[src/rtl/seq_core.sv]
// seq_core: accumulator sequencer with an instruction ROM and a data RAM.
// Each instruction is fetched from a synchronous ROM and decoded one cycle later.
// Operand words are read from the next ROM address.
// Data RAM accesses use a registered address/data/write-enable.
// The debug taps are copies of the architectural registers, one cycle late.
module seq_core #(
   parameter int          DATA_W   = 16,
   parameter int          ADDR_W   = 16,
   parameter int unsigned RESET_PC = 0,
   parameter int          CNT_W    = 16
) (
   input  logic              clock,
   input  logic              reset,
   input  logic              run,
   output logic [ADDR_W-1:0] address_rom,
   input  logic [DATA_W-1:0] q_rom,
   output logic [ADDR_W-1:0] address_ram,
   input  logic [DATA_W-1:0] q_ram,
   output logic [DATA_W-1:0] data_ram,
   output logic              we_ram,
   output logic              halted,
   output logic              illegal,
   output logic [CNT_W-1:0]  retired,
   output logic [ADDR_W-1:0] dbg_pc,
   output logic [DATA_W-1:0] dbg_opcode,
   output logic [DATA_W-1:0] dbg_acc,
   output logic [3:0]        dbg_state
);

   typedef enum logic [3:0] {
      ST_FETCH   = 4'd1,
      ST_DECODE  = 4'd2,
      ST_OPERAND = 4'd3,
      ST_MEM     = 4'd4,
      ST_MEM_RD  = 4'd5,
      ST_HALT    = 4'd6
   } state_t;

   // Opcodes occupy the whole instruction word; anything else is undefined.
   localparam logic [DATA_W-1:0] OP_NOP  = DATA_W'(8'h18);
   localparam logic [DATA_W-1:0] OP_LDI  = DATA_W'(8'h01);
   localparam logic [DATA_W-1:0] OP_LD   = DATA_W'(8'h02);
   localparam logic [DATA_W-1:0] OP_ST   = DATA_W'(8'h03);
   localparam logic [DATA_W-1:0] OP_ADD  = DATA_W'(8'h04);
   localparam logic [DATA_W-1:0] OP_JMP  = DATA_W'(8'h05);
   localparam logic [DATA_W-1:0] OP_JZ   = DATA_W'(8'h06);
   localparam logic [DATA_W-1:0] OP_HALT = DATA_W'(8'h3F);

   localparam logic [ADDR_W-1:0] PC_INIT = ADDR_W'(RESET_PC);

   state_t              state_reg,    state_next;
   logic [ADDR_W-1:0]   pc_reg,       pc_next;
   logic [DATA_W-1:0]   acc_reg,      acc_next;
   logic [DATA_W-1:0]   opcode_reg,   opcode_next;
   logic [DATA_W-1:0]   operand_reg,  operand_next;
   logic [ADDR_W-1:0]   ram_addr_reg, ram_addr_next;
   logic [DATA_W-1:0]   ram_data_reg, ram_data_next;
   logic                we_reg,       we_next;
   logic                illegal_reg,  illegal_next;
   logic [CNT_W-1:0]    retired_reg,  retired_next;
   logic                retire;

   logic [ADDR_W-1:0]   dbg_pc_reg;
   logic [DATA_W-1:0]   dbg_opcode_reg;
   logic [DATA_W-1:0]   dbg_acc_reg;
   logic [3:0]          dbg_state_reg;

   // Next-state and datapath decisions for the current state.
   always_comb begin
      state_next    = state_reg;
      pc_next       = pc_reg;
      acc_next      = acc_reg;
      opcode_next   = opcode_reg;
      operand_next  = operand_reg;
      ram_addr_next = ram_addr_reg;
      ram_data_next = ram_data_reg;
      we_next       = 1'b0;
      illegal_next  = illegal_reg;
      retire        = 1'b0;

      case (state_reg)
         ST_FETCH: begin
            // run is only looked at here; an instruction in flight always completes
            if (run) begin
               pc_next    = pc_reg + ADDR_W'(1);
               state_next = ST_DECODE;
            end
         end

         ST_DECODE: begin
            opcode_next = q_rom;
            case (q_rom)
               OP_NOP: begin
                  retire     = 1'b1;
                  state_next = ST_FETCH;
               end
               OP_HALT: begin
                  retire     = 1'b1;
                  state_next = ST_HALT;
               end
               OP_LDI, OP_LD, OP_ST, OP_ADD, OP_JMP, OP_JZ: begin
                  pc_next    = pc_reg + ADDR_W'(1);
                  state_next = ST_OPERAND;
               end
               default: begin
                  // undefined words flag illegal and then behave exactly like NOP
                  illegal_next = 1'b1;
                  retire       = 1'b1;
                  state_next   = ST_FETCH;
               end
            endcase
         end

         ST_OPERAND: begin
            operand_next = q_rom;
            case (opcode_reg)
               OP_LDI: begin
                  acc_next   = q_rom;
                  retire     = 1'b1;
                  state_next = ST_FETCH;
               end
               OP_JMP: begin
                  pc_next    = q_rom[ADDR_W-1:0];
                  retire     = 1'b1;
                  state_next = ST_FETCH;
               end
               OP_JZ: begin
                  if (acc_reg == '0) begin
                     pc_next = q_rom[ADDR_W-1:0];
                  end
                  retire     = 1'b1;
                  state_next = ST_FETCH;
               end
               OP_LD, OP_ADD: begin
                  ram_addr_next = q_rom[ADDR_W-1:0];
                  state_next    = ST_MEM;
               end
               OP_ST: begin
                  ram_addr_next = q_rom[ADDR_W-1:0];
                  ram_data_next = acc_reg;
                  we_next       = 1'b1;
                  state_next    = ST_MEM;
               end
               default: begin
                  state_next = ST_FETCH;
               end
            endcase
         end

         ST_MEM: begin
            // we_ram drops here by default, so the store pulse is exactly one cycle
            if (opcode_reg == OP_ST) begin
               retire     = 1'b1;
               state_next = ST_FETCH;
            end else begin
               state_next = ST_MEM_RD;
            end
         end

         ST_MEM_RD: begin
            if (opcode_reg == OP_LD) begin
               acc_next = q_ram;
            end else begin
               acc_next = acc_reg + q_ram;
            end
            retire     = 1'b1;
            state_next = ST_FETCH;
         end

         ST_HALT: begin
            state_next = ST_HALT;
         end

         default: begin
            state_next = ST_FETCH;
         end
      endcase

      retired_next = retire ? retired_reg + CNT_W'(1) : retired_reg;
   end

   // Architectural registers; reset aborts any instruction in flight, including a pending store.
   always_ff @(posedge clock or posedge reset) begin
      if (reset) begin
         state_reg    <= ST_FETCH;
         pc_reg       <= PC_INIT;
         acc_reg      <= '0;
         opcode_reg   <= '0;
         operand_reg  <= '0;
         ram_addr_reg <= '0;
         ram_data_reg <= '0;
         we_reg       <= 1'b0;
         illegal_reg  <= 1'b0;
         retired_reg  <= '0;
      end else begin
         state_reg    <= state_next;
         pc_reg       <= pc_next;
         acc_reg      <= acc_next;
         opcode_reg   <= opcode_next;
         operand_reg  <= operand_next;
         ram_addr_reg <= ram_addr_next;
         ram_data_reg <= ram_data_next;
         we_reg       <= we_next;
         illegal_reg  <= illegal_next;
         retired_reg  <= retired_next;
      end
   end

   // Debug taps follow the registers with one cycle of delay, independent of run.
   always_ff @(posedge clock or posedge reset) begin
      if (reset) begin
         dbg_pc_reg     <= '0;
         dbg_opcode_reg <= '0;
         dbg_acc_reg    <= '0;
         dbg_state_reg  <= '0;
      end else begin
         dbg_pc_reg     <= pc_reg;
         dbg_opcode_reg <= opcode_reg;
         dbg_acc_reg    <= acc_reg;
         dbg_state_reg  <= state_reg;
      end
   end

   assign address_rom = pc_reg;
   assign address_ram = ram_addr_reg;
   assign data_ram    = ram_data_reg;
   assign we_ram      = we_reg;
   assign halted      = (state_reg == ST_HALT);
   assign illegal     = illegal_reg;
   assign retired     = retired_reg;
   assign dbg_pc      = dbg_pc_reg;
   assign dbg_opcode  = dbg_opcode_reg;
   assign dbg_acc     = dbg_acc_reg;
   assign dbg_state   = dbg_state_reg;

endmodule

[config.mk]
export PLATFORM = asap7
export DESIGN_NAME = seq_core
export DESIGN_NICKNAME = d
export VERILOG_FILES = /design/src/rtl/seq_core.sv
export SDC_FILE = /design/constraint.sdc
export NUM_CORES = 1
export LEC_CHECK = 0
export ABC_CLOCK_PERIOD_IN_PS = 1410
export BUFFER_PORTS_ARGS = -buffer_cell BUFx2_ASAP7_75t_R
export CORE_ASPECT_RATIO = 0.5
export CORE_MARGIN = 1.2
export CORE_UTILIZATION = 50
export CORNER = TC
export CTS_CLUSTER_SIZE = 25
export DETAILED_ROUTE_END_ITERATION = 7
export PLACE_DENSITY = 0.74
export SYNTH_ARGS = -nofsm -noshare
export SYNTH_HDL_FRONTEND = slang
export SYNTH_SLANG_ARGS = --single-unit
[constraint.sdc]
# times in ps, capacitances in fF
create_clock -name clock -period 1410 [get_ports clock]
set_input_delay 282 -clock clock [delete_from_list [all_inputs] [get_ports clock]]
set_output_delay 282 -clock clock [all_outputs]
set_load 5 [all_outputs]
* Word level (Yosys, flattened, before mapping)
Cells that the tools add are included.
Widths: inputs -> output; s select.
** Storage, ports and cells
- Logic and storage cells :: 72
- Flip-flop bits (word level) :: 154
- Input bits :: 35
- Output and inout bits :: 119
** Operators by class
- Eq/ne operators :: 25
- Add/sub/neg operators :: 3
- Bitwise operators :: 1
- Reductions and logical operators :: 12
- Multiplexer cells :: 18
** Operators by type and width (count)
- $eq 16x3->1 const B :: 6
- $mux 16 :: 5
- $eq 16x2->1 const B :: 4
- $pmux 16 s2 :: 2
- $pmux 16 s3 :: 1
- $add 16x1->16 const B :: 2
- $eq 16x1->1 const B :: 2
- $pmux 4 s5 :: 1
- $add 16x16->16 :: 1
- $eq 16x5->1 const B :: 1
- $eq 16x6->1 const B :: 1
- $logic_not 16->1 :: 1
- $eq 4x3->1 const B :: 3
- $eq 4x2->1 const B :: 2
- $reduce_and 2->1 :: 4
- $reduce_or 8->1 :: 1
- $mux 3 :: 2
- $pmux 3 s2 :: 1
- $reduce_or 3->1 :: 2
- $reduce_or 6->1 :: 1
- $reduce_and 5->1 :: 1
- $eq 4x1->1 const B :: 1
- $mux 1 :: 4
- $mux 4 :: 1
- 8 further kinds :: 9

* Longest topological paths before layout
Gate-level depths: netlist of run 1.
- Depth in word-level cells :: 4
- Gate-level depth with buffers :: 13

* Worst setup path after synthesis of run 1
No wires, ideal clock.
- Path kind :: input to register
- Start point :: in q_rom[0]
- End point :: reg retired_reg[15] (netlist: retired[15])
- Library setup time :: 28.0 ps
- Stages on the path :: 11
- Required time :: 1382.0 ps
- Data arrival time :: 668.0 ps
- Path buffers :: 1
- Path slack :: 714.0 ps
- Path through :: BUFx2 -> AND3x1 -> OR5x1 -> OA21x2 -> OR4x2 -> NOR2x2 -> OR5x1 -> OR5x1 -> OR4x1 -> OR5x1 -> XNOR2x1
** On the way
- Word-level cells in the longest chain between the ends :: 4
- Elaborated cells on any way between the ends :: 9
- Classes of those cells :: 6 x eq/ne; 2 x mux; 1 x reduce/logical
** Ends and longest elaborated chain
- start, declared :: line 16 : input logic [DATA_W-1:0] q_rom,
- $eq 16x1->1, or another cell as far along :: line 92 : case (q_rom)
- $reduce_or 6->1 (*) :: line 92
- $mux 1 (*) :: line 92
- $pmux 1 s4 (*) :: line 81 : case (state_reg)
- end signal, assigned :: line 205 : retired_reg <= retired_next;
- end, declared :: line 60 : logic [CNT_W-1:0] retired_reg, retired_next;
Every way passes the cells marked *; elsewhere a longest branch is shown, timed or not.
A chain may end at the register's enable or synchronous reset.

* Final worst setup path of run 1
Ends and elaborated chain as after synthesis.

==> results of run 1 <==
## worst max-delay path: cells and delay by family
family          cells  cell delay, ps
buf+inv             1              28
xor+xnor            1              15
compound gates      1              27
simple gates        8             345
## cell usage after synthesis (all sizes together)
cell type	number	area [um^2]
BUF	32	2.43
OR3	19	1.66
OR4	11	1.14
XNOR2	40	6.44
NOR2	11	1.02
XOR2	4	0.642
DFFASRHQN	152	57.6
TIELO	1	0.0437
AOI22	1	0.146
AND4	15	1.53
AO21	78	6.82
NAND2	28	2.45
AND2	23	2.01
MAJ	9	1.18
OAI21	8	0.933
OR2	25	2.19
OA21	75	7.65
INV	173	7.63
TIEHI	1	0.0437
NAND3	2	0.321
NOR3	3	0.481
AO32	7	0.816
AO211	1	0.233
AND3	20	1.76
AO222	5	0.875
OA211	12	1.40
AND5	3	0.525
AO22	10	1.31
AOI21	9	1.05
FA	1	0.204
AO221	3	0.437
OR5	4	0.467
AOI211	1	0.175
## cells in the final DEF, fill, tap and decap left out, drive strengths merged, types with 8 or more instances in the layout
master / synthesis / routed
INV: 173 / 181
BUF: 32 / 178
DFFASRHQN: 152 / 152
TIEHI: 1 / 152
AO21: 78 / 78
OA21: 75 / 75
XNOR2: 40 / 40
NAND2: 28 / 28
OR2: 25 / 25
AND2: 23 / 23
AND3: 20 / 20
OR3: 19 / 19
AND4: 15 / 15
OA211: 12 / 12
NOR2: 11 / 11
OR4: 11 / 11
AO22: 10 / 10
MAJ: 9 / 9
AOI21: 9 / 9
OAI21: 8 / 8
## power breakdown
group | internal (mW) | switching [mW] | total [mW]
registers | 0.153 | 0.0224 | 0.175
clock network | 0.101 | 0.0562 | 0.158
logic | 0.0734 | 0.112 | 0.186
total | 0.328 | 0.191 | 0.519
## worst max-delay path by stage
stage | end | slack (ps) | cells after the start | start
final | retired[15] | 758 | 11 | q_rom[0]
after floorplan | state_reg[0] | 550 | 1 | reset
after global placement | retired[15] | 695 | 11 | q_rom[0]
after detailed placement | retired[15] | 686 | 11 | q_rom[0]
after CTS | retired[15] | 764 | 11 | q_rom[0]
after global routing | retired[15] | 753 | 11 | q_rom[0]
## final cells by class
| type | instances | area [um^2] | area share [%] |
|---|---|---|---|
| flip-flops and latches | 152 | 57.6 | 41.6 |
| clock buffers | 24 | 6.65 | 4.79 |
| well taps | 76 | 2.22 | 1.60 |
| repair buffers | 154 | 11.3 | 8.12 |
| multi-input cells | 428 | 45.9 | 33.1 |
| inverters | 173 | 7.67 | 5.53 |
| tie cells | 153 | 6.69 | 4.83 |
| clock inverters | 8 | 0.671 | 0.484 |
## metrics by stage
stage	instances	cell area [um^2]	power, mW	worst slack [ps]	utilization, %
6_report	1168	139	0.519	758	63.5
3_3_place_gp	1136	131	0.362	695	60.2
4_1_cts	1168	139	0.521	764	63.5
2_1_floorplan	938	120	0.321	550	-
5_1_grt	1168	139	0.535	753	63.5
3_5_place_dp	1136	131	0.364	686	60.2
## routing by layer
metal  GRT usage, %  vias to the layer above
M7                0                        -
M6                0                        0
M5             3.10                        0
M4             3.89                      134
M3             20.5                      574
M2             22.4                     4546
M1                -                     2987
## cells by family after synthesis
group,after synthesis,synth area share [%]
compound gates,210,19.2
xor+xnor,44,6.23
fa+ha+maj,10,1.22
buf+inv,205,8.85
flops,152,50.7
other cells,2,0.0770
simple gates,164,13.7
==> impl_results.md, run 1 <==
* FF-to-FF path depth at 11
* Antenna Violating Nets Remaining at 0
* Slew Viols, Final at 0
* Clock Latency Late Sink at 79 ps
* Tmin final at 652 ps
* GRT Total Usage at 10.2%
* Status: finished, final reports clean
* Most used cell, CP: OR5x1
* FMAX at 1530 MHz
* WL M4 at 291 um
* Router iterations before antenna repair at 4
* Placeable Area at 218 um^2
* Crit. End Element: flip-flop
* Post-Route Setup TNS at 0 ps
* FF-to-FF End: retired[15]
* Crit path kind: primary input to flip-flop
* Remaining Overflow, GRT at 0
* First-pass GRT wire length at 3.93 mm
* CTS H-Tree Depth at 4
* Die width at 23.7 um
* DR vias/cell at 7.06
* Post-synthesis cell count at 787
* Hold path depth at 1
* Crit path max fanout at 9
* First DRT Iteration DRCs at 190
* Share of cells above drive strength 1 at 35.3%
* Clk_skew at 7.59 ps
* Mapped Area at 114 um^2
* Cts hold-fix bufs at 0
* Critical Path, Cell by Cell: BUFx2, AND3x1, OR5x1, OA21x2, OR4x2, NOR2x2, OR5x1, OR5x1, OR4x1, OR5x1, XNOR2x1
* DR top layer: M5
* Setup bufs post-CTS at 0
* Library cells used by synthesis at 42
* # fillers at 1153
* CP arrival at 704 ps
* Register area share after synthesis at 50.7%
* Power Density at 3740 nW/um^2
* Area Growth Syn to Fin at 22.0%
* Max_cap viols at 0
* TritonCTS sink count at 152
* Synth Register Bits at 152
* RSZ-0062 raised after global routing: no
* Die Ht at 13.1 um
* Min-delay worst type: flip-flop to flip-flop
* Slowest Stage Delay on Critical Path at 68 ps
* Clk slew on worst S/H paths at 12 ps
* Die area at 310 um^2
* # DRC at 0
* M3 WL at 1.27 mm
* Worst Max-Slew Pin Slew at 250 ps
* Initial core utilization at 52.1%
* Largest net degree at the start of global routing at 95
* Hold path start: opcode_reg[10]
* Top-Level Pins at 154
* M2 WL at 906 um
* Final WL at 2.59 mm
* Flop2flop setup slack at 771 ps
* Global placement routability congestion at 0.596
* Wire per inst at 2.22 um
* Syn Area/Cell at 0.144 um^2
* Clock root buffer: BUFx8
* Final setup viols at 0
* Max clock buf depth at 2
* Yosys warnings at 1
* Number of global-route vias before repair at 7513
* IO buf count at 152
* R2R Path Start: state_reg[1]
* DR vias at 8241
* Nets at 1115
* # rows at 38
* Rel. slew slack at 21.9%
* PostCTS Resize Cnt at 0
* Cts bufs inserted at 17
* Max VDD drop at 2.18 mV
* Critical-path top delay cell: OR5x1
* ANT cells at 0
* CTS tree: built
* Final Hold Fails at 0
* Worst Hold End: dbg_opcode[10]
* Final worst path period share at 46.3%
* Worst EP required at 1462 ps
* Leak at 102 nW
* Min Hold Slack at 51.3 ps
* HPWL after DPL at 1.91 mm
* CP Launch Type: primary input
(Power assumes the default switching activity.)
==> run 2, diff against run 1 <==
Settings changed: ABC_CLOCK_PERIOD_IN_PS 1410 to 540, PLACE_DENSITY 0.74 to 0.76.
Clock period 1410 ps to 540 ps, I/O delays scaled along.
==> impl_results.md, run 2 (synthesis gave the netlist of run 1 again) <==
* Slew Viols, Final at 0 (unchanged)
* First-pass GRT wire length at 4.07 mm (+3.5%)
* Placeable Area at 218 um^2 (unchanged)
* Max clock buf depth at 2 (unchanged)
* Leak at 103 nW (+0.71%)
* TritonCTS sink count at 152 (unchanged)
* Crit path max fanout at 6 (-3)
* Register area at 57.6 um^2 (unchanged)
* PostCTS Resize Cnt at 0 (unchanged)
* Rel. slew slack at 21.9% (about the same)
* # DRC at 0 (unchanged)
* Antenna Violating Nets Remaining at 0 (unchanged)
* Clock root buffer: BUFx8
* Power Density at 9640 nW/um^2 (+160%)
* Post-Route Setup TNS at 0 ps (unchanged)
* Min-delay worst type: primary input to async pin
* Final setup viols at 0 (unchanged)
* Min Hold Slack at 49.8 ps (-1.50 ps)
* Initial core utilization at 52.1% (unchanged)
* Setup slack after layout at 34.5 ps (-723 ps)
* Top-Level Pins at 154 (unchanged)
* Largest net degree at the start of global routing at 84 (-12%)
* # rows at 38 (unchanged)
* Most common cell after layout, fill and taps aside: INVx1
* DR vias at 8512 (+3.3%)
* CP arrival at 566 ps (-138 ps)
* DR vias/cell at 7.23 (+2.5%)
* Setup bufs post-CTS at 0 (unchanged)
* FMAX at 1980 MHz
* Cell-internal power at 0.836 mW (+160%)
* Clock network power share at 29.2% (-1.2 points)
* Area after DPL at 132 um^2 (+0.67%)
* Final worst path period share at 93.6%
* Commonest non-fill, non-tap cells in the layout: INVx1 (170), BUFx2 (153), DFFASRHQNx1 (152), TIEHIx1 (152), AO21x1 (78)
* Share of cells above drive strength 1 at 35.8% (+0.53 points)
* CTS tree: built
* First DRT Iteration DRCs at 211 (+11%)
* RSZ-0062 raised after global routing: no
* Router iterations before antenna repair at 4 (unchanged)
* NetSw at 0.504 mW (+160%)
* Wire per inst at 2.26 um (+2.1%)
* Final Hold Fails at 0 (unchanged)
* Nets at 1125 (+0.90%)
* Flop2flop setup slack at 35 ps (-736 ps)
* Cts bufs inserted at 17 (unchanged)
* Area Growth Syn to Fin at 22.3%
* Non-Filler Instances at 1177 (+0.77%)
* # fillers at 1104 (-4.2%)
* Final WL at 2.66 mm (+2.9%)
* Max_cap viols at 0 (unchanged)
* IO buf count at 152 (unchanged)
* ANT cells at 0 (unchanged)
* Post-place setup slack at 15.1 ps (-671 ps)
* Die Ht at 13.1 um (unchanged)
* Worst Max-Slew Pin Slew at 250 ps (+0.0606 ps)
* Die width at 23.7 um (unchanged)
* Cts hold-fix bufs at 0 (unchanged)
* CTS H-Tree Depth at 4 (unchanged)
* Final core occ at 63.7% (+0.17 points)
* Max VDD drop at 5.47 mV (+150%)
* Die area at 310 um^2 (unchanged)
* Crit. End Element: flip-flop
* Clk slew on worst S/H paths at 13 ps (about the same)
* Post-route cell area at 139 um^2 (+0.26%)
* Status: finished, final reports clean
* Global placement routability congestion at 0.600 (+0.74%)
* Remaining Overflow, GRT at 0 (unchanged)
* Flop pwr share at 33.9% (about the same)
* CP Launch Type: flip-flop
* Number of global-route vias before repair at 7564 (+0.68%)
* Total power at 1.34 mW (+160%)
* Multi-input gate area at 45.9 um^2 (unchanged)
* Clk_skew at 12.2 ps (+4.57 ps)
* Clock Latency Late Sink at 84 ps (+5 ps)
* Placed Instances at 1146 (+0.88%)
* Comb power frac at 36.9% (+1.1 points)
* Crit path kind: flip-flop to flip-flop
* Tmin final at 505 ps
* Worst EP required at 601 ps (-861 ps)
* GRT Total Usage at 10.5% (+0.35 points)
* Sw frac at 37.6% (+0.81 points)
* HPWL after DPL at 1.98 mm (+3.9%)
==> run 2: cell types whose count changed in the layout (fill, tap and decap cells not counted) <==
| cell | delta |
|---|---|
| INVx3 | +2 |
| INVx6 | -1 |
| BUFx3 | +10 |
| INVx5 | +2 |
| BUFx8 | -3 |
| INVx4 | -1 |
| BUFx10 | -1 |
| BUFx2 | +1 |
==> run 2: final timing paths <==
kind / cells after the start / from / end
worst max-delay path: 10 / opcode_reg[13] / retired[15]
worst min-delay path: 2 / reset / retired[15]
worst max register to register: 10 / opcode_reg[13] / retired[15]
worst min register to register: 1 / opcode_reg[4] / dbg_opcode[4]
max in group asynchronous: 3 / reset / dbg_acc[10]
min in group clock: 1 / opcode_reg[4] / dbg_opcode[4]
==> run 2: worst max-delay path, stage by stage, from the launching register on <==
cell,delay [ps]
DFFASRHQNx1,59
AND4x1,36
AND3x2,41
AND4x1,39
AND4x1,41
NOR2x2,20
OR5x1,53
OR5x1,62
OR4x1,58
OR5x1,57
XNOR2x1,15
==> run 2: area by class of cell <==
type                       count  area share, %
clock buffer                  21           4.31
clock inverter                10          0.587
inverter                     173           5.52
multi-input combinational    428           33.0
sequential                   152           41.4
tap                           76           1.59
tie                          153           4.81
timing repair buffer         164           8.73
==> run 2: per-layer routing <==
layer  up-vias  wire (um)  share of wire [%]  global-route usage, %
M7           -          0                  0                      0
M1        3006          -                  -                      -
M5           2        128                4.8                   3.70
M3         686       1310                 49                   21.2
M4         161        334                 13                   3.89
M2        4657        892                 33                   22.9
M6           0          1              0.038                      0
==> run 2: power by group through the flow <==
stage | registers [mW] | logic, mW | clock network, mW
after global placement | 0.457 | 0.491 | 0
after detailed placement | 0.459 | 0.495 | 0
after floorplan | 0.451 | 0.386 | 0
after global routing | 0.459 | 0.515 | 0.406
final | 0.454 | 0.495 | 0.391
after CTS | 0.454 | 0.496 | 0.393
==> run 3, diff against run 2 <==
Settings changed: CORE_ASPECT_RATIO 0.5 to unset.
==> impl_results.md, run 3 (synthesis gave the netlist of run 1 again) <==
* Status: finished, final reports clean
* Post-place setup slack at 16.9 ps (+1.78 ps)
* CP Launch Type: flip-flop
* Clock Latency Late Sink at 85 ps (+2 ps)
* Comb power frac at 39.1% (+2.2 points)
* CP arrival at 564 ps (-2 ps)
* Share of cells above drive strength 1 at 35.9% (+0.12 points)
* Crit. End Element: flip-flop
* Largest net degree at the start of global routing at 86 (+2.4%)
* Clk_skew at 5.62 ps (-6.54 ps)
* Max VDD drop at 3.90 mV (-29%)
* Top delay family on crit path: simple AND/OR/NAND/NOR gates
* CP bufs+invs at 0 (unchanged)
* Die width at 17.5 um (-26%)
* Most common cell after layout, fill and taps aside: INVx1
* Wire per inst at 2.09 um (-7.8%)
* Clock root buffer: BUFx4
* Commonest non-fill, non-tap cells in the layout: INVx1 (170), BUFx2 (153), DFFASRHQNx1 (152), TIEHIx1 (152), AO21x1 (78)
* Non-Filler Instances at 1213 (+3.1%)
* Final worst path period share at 92.7% (-0.94 points)
* Top-Level Pins at 154 (unchanged)
* Total power at 1.25 mW (-6.6%)
* Cts bufs inserted at 17 (unchanged)
* First DRT Iteration DRCs at 270 (+28%)
* DR top layer: M5
* Slowest Stage Delay on Critical Path at 62 ps (about the same)
* Power Density at 9020 nW/um^2 (-6.5%)
* PostCTS Resize Cnt at 0 (unchanged)
* Crit path launch: opcode_reg[8]
* Max clock buf depth at 2 (unchanged)
* Area Growth Syn to Fin at 22.1%
* GRT Total Usage at 10.2% (-0.29 points)
* Remaining Overflow, GRT at 0 (unchanged)
* Min-delay worst type: primary input to async pin
* RSZ-0062 raised after global routing: no
* Tmin final at 500 ps (-5.06 ps)
* Initial core utilization at 51.0% (-1.1 points)
* WL M4 at 283 um (-15%)
* Global placement routability congestion at 0.586 (-2.3%)
* Crit path kind: flip-flop to flip-flop
* Final setup viols at 0 (unchanged)
* M3 WL at 1.28 mm (-2.3%)
* HPWL after DPL at 1.87 mm (-5.5%)
* Clk slew on worst S/H paths at 15 ps (+3 ps)
* Min Hold Slack at 46.8 ps (-3.03 ps)
* FMAX at 2000 MHz (+1.0%)
* Critical Path, Cell by Cell: AND4x1, AND3x2, AND4x1, AND4x1, NOR2x2, OR5x1, OR5x1, OR4x1, OR5x1, XNOR2x1
* Flop2flop setup slack at 40 ps (+5 ps)
* Number of global-route vias before repair at 7492 (-0.95%)
* Setup slack after layout at 39.6 ps (+5.06 ps)
* ANT cells at 0 (unchanged)
* DR vias at 8232 (-3.3%)
* First-pass GRT wire length at 3.97 mm (-2.3%)
* FF-to-FF End: retired[15]
* # rows at 55 (+45%)
* Final WL at 2.53 mm (-5.0%)
* TritonCTS sink count at 152 (unchanged)
* Setup bufs post-CTS at 0 (unchanged)
* Placed Instances at 1181 (+3.1%)
* Slew Viols, Final at 0 (unchanged)
* Post-Route Setup TNS at 0 ps (unchanged)
* Worst Max-Slew Pin Slew at 256 ps (+6.15 ps)
* Rel. slew slack at 20.0% (-1.9 points)
* Die area at 305 um^2 (-1.4%)
* Cell-internal power at 0.763 mW (-8.7%)
* IO buf count at 152 (unchanged)
* Final Hold Fails at 0 (unchanged)
* CTS H-Tree Depth at 4 (unchanged)
* Crit path max fanout at 6 (unchanged)
* # DRC at 0 (unchanged)
* Clock network power share at 24.7% (-4.5 points)
* DR vias/cell at 6.79 (-6.2%)
* Die Ht at 17.5 um (+34%)
* Sw frac at 39.0% (+1.4 points)
* Leak at 100 nW (-2.5%)
* Cts hold-fix bufs at 0 (unchanged)
* NetSw at 0.488 mW (-3.2%)
* Placeable Area at 223 um^2 (+2.1%)
* Max_cap viols at 0 (unchanged)
* Worst EP required at 604 ps (+3 ps)
* M2 WL at 892 um (unchanged)
* FF-to-FF path depth at 10 (unchanged)
* Nets at 1126 (+0.089%)
* R2R Path Start: opcode_reg[8]
* Critical-path top delay cell: OR5x1
* Antenna Violating Nets Remaining at 0 (unchanged)
* Flop pwr share at 36.2% (+2.3 points)
* Router iterations before antenna repair at 4 (unchanged)
* CTS tree: built
-- run 3: cell types whose count changed in the layout (fill, tap and decap cells not counted), sizes merged --
cell     before  now
INV         183  182
CKINVDC       0    1
BUF         185  187
-- run 3: worst register-to-register path: cells and delay by family, from the launching register on --
family | cells | stage delay (ps)
xor+xnor | 1 | 14
flops | 1 | 60
simple gates | 9 | 406
-- run 3: layout make-up --
| class | count | area (um^2) |
|---|---|---|
| multi-input cells | 428 | 45.9 |
| inverters | 173 | 7.67 |
| clock inverters | 10 | 1.22 |
| well taps | 110 | 3.21 |
| fillers | 1195 | 84.2 |
| clock buffers | 22 | 4.20 |
| repair buffers | 165 | 12.3 |
| tie cells | 153 | 6.69 |
| flip-flops and latches | 152 | 57.6 |
-- run 3: layer usage --
| metal | global-route usage, % | vias up |
|---|---|---|
| M5 | 2.34 | 0 |
| M6 | 0 | 0 |
| M2 | 23.4 | 4539 |
| M3 | 21.2 | 578 |
| M4 | 3.16 | 106 |
| M7 | 0 | - |
| M1 | - | 3009 |
-- run 3: per-stage QoR --
stage	cell area [um^2]	util [%]
finish	139	62.2
CTS	139	62.2
floorplan	120	-
global route	139	62.2
global placement	133	59.8
detailed placement	133	59.8
-- run 3: worst max-delay path by stage --
stage                   to  slack [ps]  cells past startpoint
6_report       retired[15]          40                     10
5_1_grt        retired[15]          29                     10
4_1_cts        retired[15]          41                     10
3_5_place_dp   retired[15]          17                     11
3_3_place_gp   retired[15]          20                     11
2_1_floorplan  retired[15]          18                     11
-- run 3: power groups by stage --
stage / Combinational (mW) / Clock (mW) / Sequential, mW
after floorplan: 0.386 / 0 / 0.451
after global placement: 0.487 / 0 / 0.458
after detailed placement: 0.489 / 0 / 0.459
after CTS: 0.491 / 0.311 / 0.452
after global routing: 0.511 / 0.321 / 0.457
final: 0.489 / 0.310 / 0.453
